--- src/rtl/fft_pkg.sv ---
// Shared constants and FSM encoding for the radix-2 DIT FFT address sequencer.
package fft_pkg;

  localparam int N_LOG2_DEF = 3;
  localparam int N_DEF      = 1 << N_LOG2_DEF;
  localparam int N_HALF_DEF = N_DEF / 2;
  localparam int ADDR_W_DEF = N_LOG2_DEF;
  localparam int TW_W_DEF   = N_LOG2_DEF - 1;
  localparam int STG_W_DEF  = 4;

  typedef enum logic [1:0] {
    IDLE = 2'd0,
    RUN  = 2'd1,
    DONE = 2'd2
  } state_t;

endpackage

--- src/rtl/wrap_cnt.sv ---
// Wrap-around counter: advances on i_en, returns to 0 after MAX; o_term flags MAX combinationally.
// o_nxt exposes the value the counter will hold after this edge so callers can register derived data.
module wrap_cnt #(
  parameter int W   = 4,
  parameter int MAX = 15
) (
  input  logic         clk,
  input  logic         rst_n,
  input  logic         i_clr,
  input  logic         i_en,
  output logic [W-1:0] o_nxt,
  output logic         o_term
);

  logic [W-1:0] cnt_q, cnt_d;

  assign o_term = (cnt_q == W'(MAX));
  assign o_nxt  = cnt_d;

  always_comb begin
    cnt_d = cnt_q;
    if (i_clr) begin
      cnt_d = '0;
    end else if (i_en) begin
      cnt_d = o_term ? '0 : cnt_q + W'(1);
    end
  end

  always_ff @(posedge clk or negedge rst_n) begin
    if (!rst_n) begin
      cnt_q <= '0;
    end else begin
      cnt_q <= cnt_d;
    end
  end

endmodule

--- src/rtl/fft_bfly_addr_gen.sv ---
// In-place radix-2 DIT FFT address sequencer: one (A, B, twiddle, stage) beat per transfer, first beat 1 cycle after start.
// Beat outputs are registered and hold while o_valid && !i_ready; counters only advance on a transfer.
module fft_bfly_addr_gen
  import fft_pkg::*;
#(
  parameter int N_LOG2 = N_LOG2_DEF,
  parameter int ADDR_W = N_LOG2,
  parameter int TW_W   = N_LOG2 - 1,
  parameter int STG_W  = STG_W_DEF
) (
  input  logic              clk,
  input  logic              rst_n,
  input  logic              i_start,
  input  logic              i_ready,
  output logic              o_valid,
  output logic [ADDR_W-1:0] o_addr_a,
  output logic [ADDR_W-1:0] o_addr_b,
  output logic [TW_W-1:0]   o_twiddle,
  output logic [STG_W-1:0]  o_stage,
  output logic              o_stage_last,
  output logic              o_busy,
  output logic              o_done
);

  localparam int N_HALF = 1 << (N_LOG2 - 1);

  state_t state_q, state_d;
  logic   clr;
  logic   xfer;

  logic [TW_W-1:0]  j_d;
  logic             j_term;
  logic [STG_W-1:0] s_d;
  logic             s_term;

  logic [ADDR_W-1:0] addr_a_q, addr_a_d;
  logic [ADDR_W-1:0] addr_b_q, addr_b_d;
  logic [TW_W-1:0]   twiddle_q, twiddle_d;
  logic [STG_W-1:0]  stage_q, stage_d;
  logic              stage_last_q, stage_last_d;

  logic [ADDR_W-1:0] j_ext, half, pos, grp, addr_a;
  logic [STG_W-1:0]  tw_sh;

  // o_valid is exactly "in RUN", so a transfer needs only the state and i_ready.
  assign xfer = (state_q == RUN) && i_ready;

  always_comb begin
    state_d = state_q;
    clr     = 1'b0;
    case (state_q)
      IDLE: begin
        if (i_start) begin
          state_d = RUN;
          clr     = 1'b1;
        end
      end
      RUN: begin
        if (xfer && j_term && s_term) begin
          state_d = DONE;
        end
      end
      DONE:    state_d = IDLE;
      default: state_d = IDLE;
    endcase
  end

  wrap_cnt #(
    .W   (TW_W),
    .MAX (N_HALF - 1)
  ) u_bfly_cnt (
    .clk    (clk),
    .rst_n  (rst_n),
    .i_clr  (clr),
    .i_en   (xfer),
    .o_nxt  (j_d),
    .o_term (j_term)
  );

  wrap_cnt #(
    .W   (STG_W),
    .MAX (N_LOG2 - 1)
  ) u_stage_cnt (
    .clk    (clk),
    .rst_n  (rst_n),
    .i_clr  (clr),
    .i_en   (xfer && j_term),
    .o_nxt  (s_d),
    .o_term (s_term)
  );

  // Beat fields are computed from the counters' next values so they register alongside them.
  always_comb begin
    j_ext    = ADDR_W'(j_d);
    half     = ADDR_W'(1) << s_d;
    pos      = j_ext & (half - ADDR_W'(1));
    grp      = j_ext >> s_d;
    addr_a   = ((grp << s_d) << 1) | pos;
    tw_sh    = STG_W'(N_LOG2 - 1) - s_d;

    addr_a_d     = '0;
    addr_b_d     = '0;
    twiddle_d    = '0;
    stage_d      = '0;
    stage_last_d = 1'b0;
    if (state_d == RUN) begin
      addr_a_d     = addr_a;
      addr_b_d     = addr_a + half;
      twiddle_d    = TW_W'(pos << tw_sh);
      stage_d      = s_d;
      stage_last_d = (j_d == TW_W'(N_HALF - 1));
    end
  end

  always_ff @(posedge clk or negedge rst_n) begin
    if (!rst_n) begin
      state_q      <= IDLE;
      addr_a_q     <= '0;
      addr_b_q     <= '0;
      twiddle_q    <= '0;
      stage_q      <= '0;
      stage_last_q <= 1'b0;
    end else begin
      state_q      <= state_d;
      addr_a_q     <= addr_a_d;
      addr_b_q     <= addr_b_d;
      twiddle_q    <= twiddle_d;
      stage_q      <= stage_d;
      stage_last_q <= stage_last_d;
    end
  end

  assign o_valid      = (state_q == RUN);
  assign o_busy       = (state_q == RUN);
  assign o_done       = (state_q == DONE);
  assign o_addr_a     = addr_a_q;
  assign o_addr_b     = addr_b_q;
  assign o_twiddle    = twiddle_q;
  assign o_stage      = stage_q;
  assign o_stage_last = stage_last_q;

endmodule

--- config.mk ---
export PLATFORM = ihp-sg13g2
export DESIGN_NAME = fft_bfly_addr_gen
export DESIGN_NICKNAME = d
export VERILOG_FILES = /design/src/rtl/fft_pkg.sv /design/src/rtl/wrap_cnt.sv /design/src/rtl/fft_bfly_addr_gen.sv
export SDC_FILE = /design/constraint.sdc
export NUM_CORES = 1
export LEC_CHECK = 0
export ABC_AREA = 1
export BUFFER_PORTS_ARGS = -buffer_cell sg13g2_buf_1
export CAP_MARGIN = 40
export CELL_PAD_IN_SITES_DETAIL_PLACEMENT = 0
export CELL_PAD_IN_SITES_GLOBAL_PLACEMENT = 1
export CORE_AREA = 18 18 81 84
export CTS_BUF_LIST = sg13g2_buf_4
export DETAILED_ROUTE_END_ITERATION = 16
export DIE_AREA = 0 0 99 102
export PLACE_DENSITY = 0.94
export SLEW_MARGIN = 40
export SYNTH_ARGS = -nofsm -noshare
export SYNTH_HDL_FRONTEND = slang
export SYNTH_SLANG_ARGS = --single-unit
--- constraint.sdc ---
create_clock -name clk -period 2.35 [get_ports clk]
set_input_delay 0.1175 -clock clk [delete_from_list [all_inputs] [get_ports clk]]
set_output_delay 0.1175 -clock clk [all_outputs]
set_load 0.01 [all_outputs]
==> results of run 1 <==
==> per-layer routing <==
layer	track usage (%)	vias to the layer above	wire length, µm
Metal1	-	404	-
Metal2	13.0	349	1520
Metal3	7.21	10	1300
Metal4	0	0	40
Metal5	0	-	0
==> cells by family (layout without fill, tap and decap cells) <==
logic type	Yosys count	after routing	synth area share (%)
xor+xnor	1	1	0.822
buf+inv	22	48	8.94
compound gates	8	8	4.83
flops	21	21	58.3
simple gates	55	55	27.1
==> cell type report <==
class,instances,area (µm²)
clock buffer,5,72.6
clock inverter,3,16.3
fill,250,2050
inverter,19,112
multi-input combinational,64,579
sequential,21,1030
timing repair buffer,21,152
==> through the flow <==
stage               area, µm²  total power, mW  worst slack [ps]  hold slack [ps]  util (%)
finish                   1960             1.28               829              227      48.9
CTS                      1960             1.30               836              225      48.9
global route             1960             1.39               653              260      48.9
detailed placement       1870             1.14               856              309      46.7
global placement         1870             1.13               926              308      46.7
floorplan                1770             1.03              1090              215         -
==> where the power goes <==
group	switching [mW]	internal [mW]
sequential	0.0319	0.674
combinational	0.270	0.148
clock	0.0784	0.0821
total	0.380	0.904
==> critical path, cell delays in order, from the launching register on <==
cell and delay (ps):
dfrbpq_1 190, inv_1 50, nand3_1 280, inv_1 110, nor2_1 60, nand3_1 140, inv_2 60, nor2_1 160
nand3_1 140, nand2_1 60, nand2_1 60, nand2_2 40, nand2_2 40
==> path summary, 6_finish.rpt <==
path	end	cells past startpoint
setup / recovery	o_addr_b[1]	12
hold / removal	state_q[1]	5
setup reg to reg	o_addr_b[1]	12
hold reg to reg	state_q[1]	2
max in group asynchronous	state_q[1]	2
min in group asynchronous	o_twiddle[1]	1
==> flip-flops by register name (all words and copies together) (netlist names) <==
register           flops
u_stage_cnt.cnt_q      4
state_q                2
o_twiddle              2
o_stage                4
u_bfly_cnt.cnt_q       2
o_addr_b               3
o_addr_a               3
o_stage_last           1
==> cell usage in the layout (no fill, tap or decap) <==
cell type / synthesis / routed
buf_1: 1 / 21
dfrbpq_1: 21 / 21
inv_1: 16 / 19
nand2_1: 15 / 15
nor2_1: 15 / 15
nand3_1: 8 / 8
nand4_1: 5 / 5
buf_4: 1 / 5
nand2_2: 4 / 4
a21oi_1: 3 / 3
nor2b_1: 3 / 3
inv_2: 2 / 2
o21ai_1: 2 / 2
a21oi_2: 2 / 2
inv_4: 1 / 1
nor3_2: 1 / 1
nor2_2: 1 / 1
a22oi_1: 1 / 1
nor4_1: 1 / 1
xnor2_1: 1 / 1
nor2b_2: 1 / 1
and3_1: 1 / 1
==> metrics.md, run 1 <==
| Metric | Value |
|---|---|
| Outcome | complete, no violations |
| Post-Layout Cell Count | 133 |
| Worst Setup SP | state_q[0] |
| Reg-to-reg slack, setup | 830 ps |
| Least-Margin Pin Slew | 325 ps |
| Via count | 763 |
| Die Height | 102 µm |
| Setup Fix Bufs, Post-CTS | 0 |
| CP arrival | 1600 ps |
| Worst Hold Class | input pin to register |
| Largest net degree at the start of global routing | 9 |
| Pins Over Slew Limit | 0 |
| Wire per inst | 21.5 µm |
| Clock skew | 4.53 ps |
| CORE AREA | 4010 µm² |
| Sequential share of the synthesized area | 58.3% |
| Area growth from synthesis to layout | 11.1% |
| Syn nets | 111 |
| Die area | 10100 µm² |
| Remaining DRCs | 0 |
| I/O Buffers | 19 |
| DR pass1 iterations | 4 |
| Die width | 99 µm |
| Syn Inst Count | 107 |
| Final setup fails | 0 |
| CP Capture Type | register |
| Post-Syn Area | 1770 µm² |
| Vias in the first global route | 816 |
| Critical path class | register to register |
| Critical R2R Launch | state_q[0] |
| Max-fanout violation count | 0 |
| First-pass GRT wire length | 5160 µm |
| Most common cell in the netlist | dfrbpq_1 |
| Minimum clock period | 1520 ps |
| VDD IR max | 7110 µV |
| Required @ worst endpoint | 2430 ps |
| DP HPWL | 2300 µm |
| Final period util | 64.7% |
| Fmax | 0.658 GHz |
| RSZ-0062 raised after global routing | false |
| Synth top cells by count | dfrbpq_1, inv_1, nand2_1, nor2_1, nand3_1 |
| # Taps | 0 |
| P_leak | 134 nW |
| Clk buf depth | 2 |
| Post-synth top area share | 58.3% |
| Dpl cells | 125 |
| Nets | 136 |
| Initial Utilization | 44.0% |
| Grt total ovfl | 0 |
| Yosys reg bits | 21 |
| Fin. Hold Viols | 0 |
| Vias per cell | 5.74 |
| Worst-path fanout max | 7 |
| CTS Sinks | 21 |
| Rel. slew slack | 87.0% |
| RePlAce Congestion | 0.472 |
| Worst-Skew Late Latency | 190 ps |
| Setup TNS | 0 ps |
| Area leader, netlist | dfrbpq_1 |
| Share of post-route cells with drive strength above 1 | 12.8% |
| CTS Buf Count | 5 |
| DRT Wirelength | 2860 µm |
| Hold Crit Start | i_ready |
| Distinct cells, synth | 23 |
| Avg Cell Area, Syn | 16.5 µm² |
| Ant diodes | 0 |
| Num rows | 17 |
| Overall Global Routing Usage | 4.90% |
| TritonCTS clock tree | done |
| H-tree depth | 2 |
| Hold buffer count at CTS | 0 |
| Initial DRC count | 79 |
| PwrDens | 655 nW/µm² |
| Most used DFF post-synth | dfrbpq_1 |
| Post-cts repair resize count | 0 |
| Post-route ant nets | 0 |
| Number of I/O pins | 20 |
| Synth area leaders | dfrbpq_1, nand2_1, nor2_1 |
| Max cap viols | 0 |
| Reg clk slew, reported paths | 40 ps |
| Yosys warns | 1 |
| Initial antenna violation count | 0 |
| Crit path launch type | register |
| Root buf cell | buf_4 |
Power figures use the tool's default switching activity.
==> run 2, diff against run 1 <==
- CORE_AREA: 18 18 81 84 -> default
- CORE_UTILIZATION: default -> 44
- DIE_AREA: 0 0 99 102 -> default
- PLACE_DENSITY: 0.94 -> 0.92
- clock period: 2.35 -> 1.5 ns (I/O delays scaled with it)
==> run 2 against run 1 <==
Against the previous run: count of clock-buffer cells in the layout stayed put; sequential share of layout area is 3.9 points lower; fmax is 6.1% higher; setup slack worse by 760 ps; sequential cell count stayed put; clock skew is 0.55 ps lower; non-clock buffer count is 19 higher; critical endpoint is now o_twiddle[1]; highest routed layer unchanged.
==> metrics.md, run 2 (same netlist as run 1, synthesis figures left out) <==
| Metric | Value |
|---|---|
| Outcome | complete, no violations |
| Wire per inst | 20.3 µm |
| Max-fanout violation count | 0 |
| DR pass1 iterations | 4 |
| Crit path launch type | register |
| PwrDens | 1000 nW/µm² |
| Final setup fails | 0 |
| Number of I/O pins | 20 |
| Vias per cell | 5.29 |
| Post-route ant nets | 0 |
| Most used cell, CP | nand4_1 |
| # Taps | 0 |
| Clock skew | 3.98 ps |
| Root buf cell | buf_4 |
| Slowest CP cell | dfrbpq_2 |
| WHS | 206 ps |
| Largest net degree at the start of global routing | 9 |
| Post-Place Worst Slack | 10.7 ps |
| Initial antenna violation count | 0 |
| Ant diodes | 0 |
| CTS Buf Count | 5 |
| First-pass GRT wire length | 4720 µm |
| Crit-path cells | inv_4 -> nand3_1 -> nor3_2 -> nand4_1 -> xnor2_1 -> buf_1 -> a21oi_2 -> nand4_1 -> a21oi_1 |
| Least-Margin Pin Slew | 216 ps |
| H-tree depth | 2 |
| TritonCTS clock tree | done |
| Fin. Hold Viols | 0 |
| Most common cell after layout, fill and taps aside | buf_1 |
| Number of filler cells placed in the layout | 218 |
| Crit path max-delay family | simple AND/OR/NAND/NOR gates |
| Via count | 804 |
| Die area | 9670 µm² |
| Area growth from synthesis to layout | 20.3% |
| Share of post-route cells with drive strength above 1 | 16.4% |
| Overall Global Routing Usage | 4.60% |
| P_leak | 114 nW |
| CP arrival | 1490 ps |
| Critical R2R Launch | state_q[1] |
| Minimum clock period | 1430 ps |
| Dpl cells | 129 |
| Initial DRC count | 52 |
| CORE AREA | 3800 µm² |
| I/O Buffers | 19 |
| Die Height | 98.3 µm |
| CP Capture Type | register |
| Clk buf depth | 2 |
| Worst Setup SP | state_q[1] |
| Final period util | 95.5% |
| Slowest cell delay on critical path | 200 ps |
| Worst-Skew Late Latency | 190 ps |
| Rel. slew slack | 91.4% |
| Required @ worst endpoint | 1560 ps |
| Max cap viols | 0 |
| Pins Over Slew Limit | 0 |
| Initial Utilization | 46.4% |
| Die width | 98.3 µm |
| Tot Pwr | 2.13 mW |
| DRT Wirelength | 3090 µm |
| Fmax | 0.698 GHz |
| VDD IR max | 7480 µV |
| Post-Layout Cell Count | 152 |
| Worst Hold Class | input pin to async pin |
| Critical path class | register to register |
| DP HPWL | 2270 µm |
| CTS Sinks | 21 |
| Worst-path fanout max | 5 |
| RSZ-0062 raised after global routing | true |
| Most frequent cells in the layout | buf_1, inv_1, dfrbpq_1 |
| Setup TNS | 0 ps |
| CP Buf/Inv Count | 2 |
| RePlAce Congestion | 0.455 |
| Num rows | 16 |
| Vias in the first global route | 775 |
| Reg clk slew, reported paths | 40 ps |
| Grt total ovfl | 0 |
| Final worst-path setup slack | 66.9 ps |
| Nets | 155 |
| Remaining DRCs | 0 |
## run 2: cell count changes in the layout (fill, tap and decap cells not counted)
cell | previous run | this run
a21oi_1 | 3 | 2
a21oi_2 | 2 | 3
buf_1 | 21 | 39
buf_2 | 0 | 1
dfrbpq_1 | 21 | 19
dfrbpq_2 | 0 | 2
nand2_1 | 15 | 11
nand2_2 | 4 | 8
## run 2: final timing paths
| path | to | slack [ps] | depth (start not counted) |
|---|---|---|---|
| setup reg to reg | o_twiddle[1] | 70 | 9 |
| max in group asynchronous | o_twiddle[0] | 1010 | 2 |
| min in group clk | state_q[1] | 210 | 5 |
| hold reg to reg | state_q[1] | 330 | 2 |
| setup / recovery | o_twiddle[1] | 70 | 9 |
| hold / removal | u_stage_cnt.cnt_q[0] | 210 | 1 |
## run 2: stage by stage
stage          util (%)  area (µm²)
6_report           55.9        2120
3_5_place_dp       50.0        1900
5_1_grt            55.9        2120
4_1_cts            52.7        2000
3_3_place_gp       50.0        1900
2_1_floorplan         -        1770
## run 2: area by class of cell
cell class / count / area [µm²] / area share [%]
timing repair buffer: 40 / 292 / 13.7
clock buffer: 5 / 72.6 / 3.42
sequential: 21 / 1030 / 48.6
multi-input combinational: 64 / 599 / 28.2
clock inverter: 3 / 16.3 / 0.769
inverter: 19 / 112 / 5.29
## run 2: power by group
group          total, mW  switching [mW]  internal, mW
Sequential          1.11          0.0512          1.06
Combinational      0.766           0.482         0.284
Clock              0.251           0.122         0.129
Total               2.13           0.655          1.47
## run 2: metal layers
metal / vias to the layer above / wire (µm) / GRT usage (%)
Metal2: 342 / 1780 / 13.1
Metal4: 0 / 47 / 0
Metal5: - / 0 / 0
Metal1: 444 / - / -
Metal3: 18 / 1260 / 6.23
## run 2: what timing repair did
item / CTS / global route
cloned: 0 / 0
endpoints found under the setup margin: 1 / 6
gates resized for setup: 0 / 8
setup buffers: 2 / 13
pin swaps: 1 / 11
hold buffers: 0 / 0
==> run 3, diff against run 2 <==
- CORE_AREA: default -> 18 18 81 84
- CORE_UTILIZATION: 44 -> default
- DIE_AREA: default -> 0 0 99 102
- PLACE_DENSITY: 0.92 -> 0.94
- clock period: 1.5 -> 1.7 ns (I/O delays scaled with it)
==> run 3 against run 2 <==
Against the previous run: total power decreased by 14%; non-clock buffer count shrank 15; count of clock-buffer cells in the layout stayed put; critical path type unchanged; critical endpoint is now o_addr_b[1]; largest power group unchanged.
==> metrics.md, run 3 (same netlist as run 1, synthesis figures left out) <==
| Metric | Value |
|---|---|
| Overall Global Routing Usage | 4.99% |
| VDD IR max | 5990 µV |
| Fmax | 0.680 GHz |
| DRT Wirelength | 3080 µm |
| Final core utilization | 49.6% |
| Required @ worst endpoint | 1780 ps |
| Crit path launch type | register |
| Number of filler cells placed in the layout | 244 |
| Final period util | 86.6% |
| Largest net degree at the start of global routing | 9 |
| Multi-input logic area | 579 µm² |
| Setup TNS | 0 ps |
| PwrDens | 917 nW/µm² |
| Post-route ant nets | 0 |
| Critical path class | register to register |
| I/O Buffers | 19 |
| Via count | 772 |
| Vias in the first global route | 805 |
| RSZ-0062 raised after global routing | false |
| Die width | 99 µm |
| Pins Over Slew Limit | 0 |
| CORE AREA | 4010 µm² |
| Fin. Hold Viols | 0 |
| Least-Margin Pin Slew | 254 ps |
| Number of I/O pins | 20 |
| First-pass GRT wire length | 5230 µm |
| Rel. slew slack | 89.9% |
| Reg clk slew, reported paths | 40 ps |
| WHS | 195 ps |
| DR pass1 iterations | 4 |
| # Taps | 0 |
| Initial DRC count | 86 |
| Worst Hold Class | input pin to register |
| Root buf cell | buf_4 |
| Outcome | complete, no violations |
| Wire per inst | 22.5 µm |
| TritonCTS clock tree | done |
| Most frequent cells in the layout | buf_1, dfrbpq_1, inv_1 |
| Max-fanout violation count | 0 |
| CP arrival | 1550 ps |
| Final setup fails | 0 |
| Area growth from synthesis to layout | 12.7% |
| RePlAce Congestion | 0.475 |
| Share of post-route cells with drive strength above 1 | 12.4% |
| CTS Sinks | 21 |
| CTS Buf Count | 5 |
| Worst-path fanout max | 5 |
| Clk buf depth | 2 |
| Worst-Skew Late Latency | 190 ps |
| CP Capture Type | register |
| Vias per cell | 5.64 |
| Ant diodes | 0 |
| Register Area | 1030 µm² |
| Remaining DRCs | 0 |
| Max cap viols | 0 |
| Initial Utilization | 44.0% |
| Die area | 10100 µm² |
| Grt total ovfl | 0 |
| Most common cell after layout, fill and taps aside | buf_1 |
| Num rows | 17 |
| Die Height | 102 µm |
| Initial antenna violation count | 0 |
| H-tree depth | 2 |
| P_leak | 133 nW |
| Nets | 140 |
| Minimum clock period | 1470 ps |
| Clock skew | 4.59 ps |
| DP HPWL | 2350 µm |
## run 3: changes by cell type in the layout (fill, tap and decap cells not counted), moves of 2 or more
cell      delta
buf_1       -14
dfrbpq_1     +2
dfrbpq_2     -2
nand2_1      +4
nand2_2      -4
## run 3: final cells by class
type                       instances  share of cell area, %
sequential                        21                   51.7
multi-input combinational         64                   29.1
timing repair buffer              25                   9.12
inverter                          19                   5.65
clock buffer                       5                   3.65
clock inverter                     3                  0.820
## run 3: metal layers
metal	global-route usage [%]	vias to the layer above	wire (µm)
Metal2	12.9	349	1690
Metal1	-	413	-
Metal3	7.54	10	1350
Metal4	0	0	41
Metal5	0	-	0
## run 3: stage by stage
step           setup WS, ps  total power [mW]  area (µm²)  instances
6_report                229              1.83        1990        137
5_1_grt                16.2              1.96        1990        137
3_3_place_gp            291              1.56        1880        126
2_1_floorplan           438              1.43        1770        107
3_5_place_dp            242              1.58        1880        126
4_1_cts                 223              1.81        1970        134
## run 3: worst max-delay path, cell delays in order, from the launching register on
cell	delay (ps)
dfrbpq_1	190
inv_1	50
nand3_1	160
buf_1	150
o21ai_1	60
a22oi_1	170
nor2_1	220
nand3_1	150
nand2_1	60
nand2_1	60
nand2_2	40
nand2_2	40
## run 3: path summary, 6_finish.rpt
path	start	end	slack (ps)	cells past startpoint
max	state_q[0]	o_addr_b[1]	230	11
min	i_ready	state_q[1]	190	5
max reg2reg	state_q[0]	o_addr_b[1]	230	11
min reg2reg	u_bfly_cnt.cnt_q[1]	state_q[1]	320	2
max in group asynchronous	rst_n	state_q[0]	1180	2
min in group asynchronous	rst_n	o_addr_b[1]	200	1
## run 3: what timing repair did
action,CTS,global route
hold buffers,0,0
resized for setup,0,0
endpoints found under the setup margin,0,2
setup buffers,0,3
## run 3: power breakdown
part | switching (mW) | total (mW) | internal, mW
sequential | 0.0450 | 0.977 | 0.932
combinational | 0.397 | 0.616 | 0.219
clock | 0.119 | 0.232 | 0.114
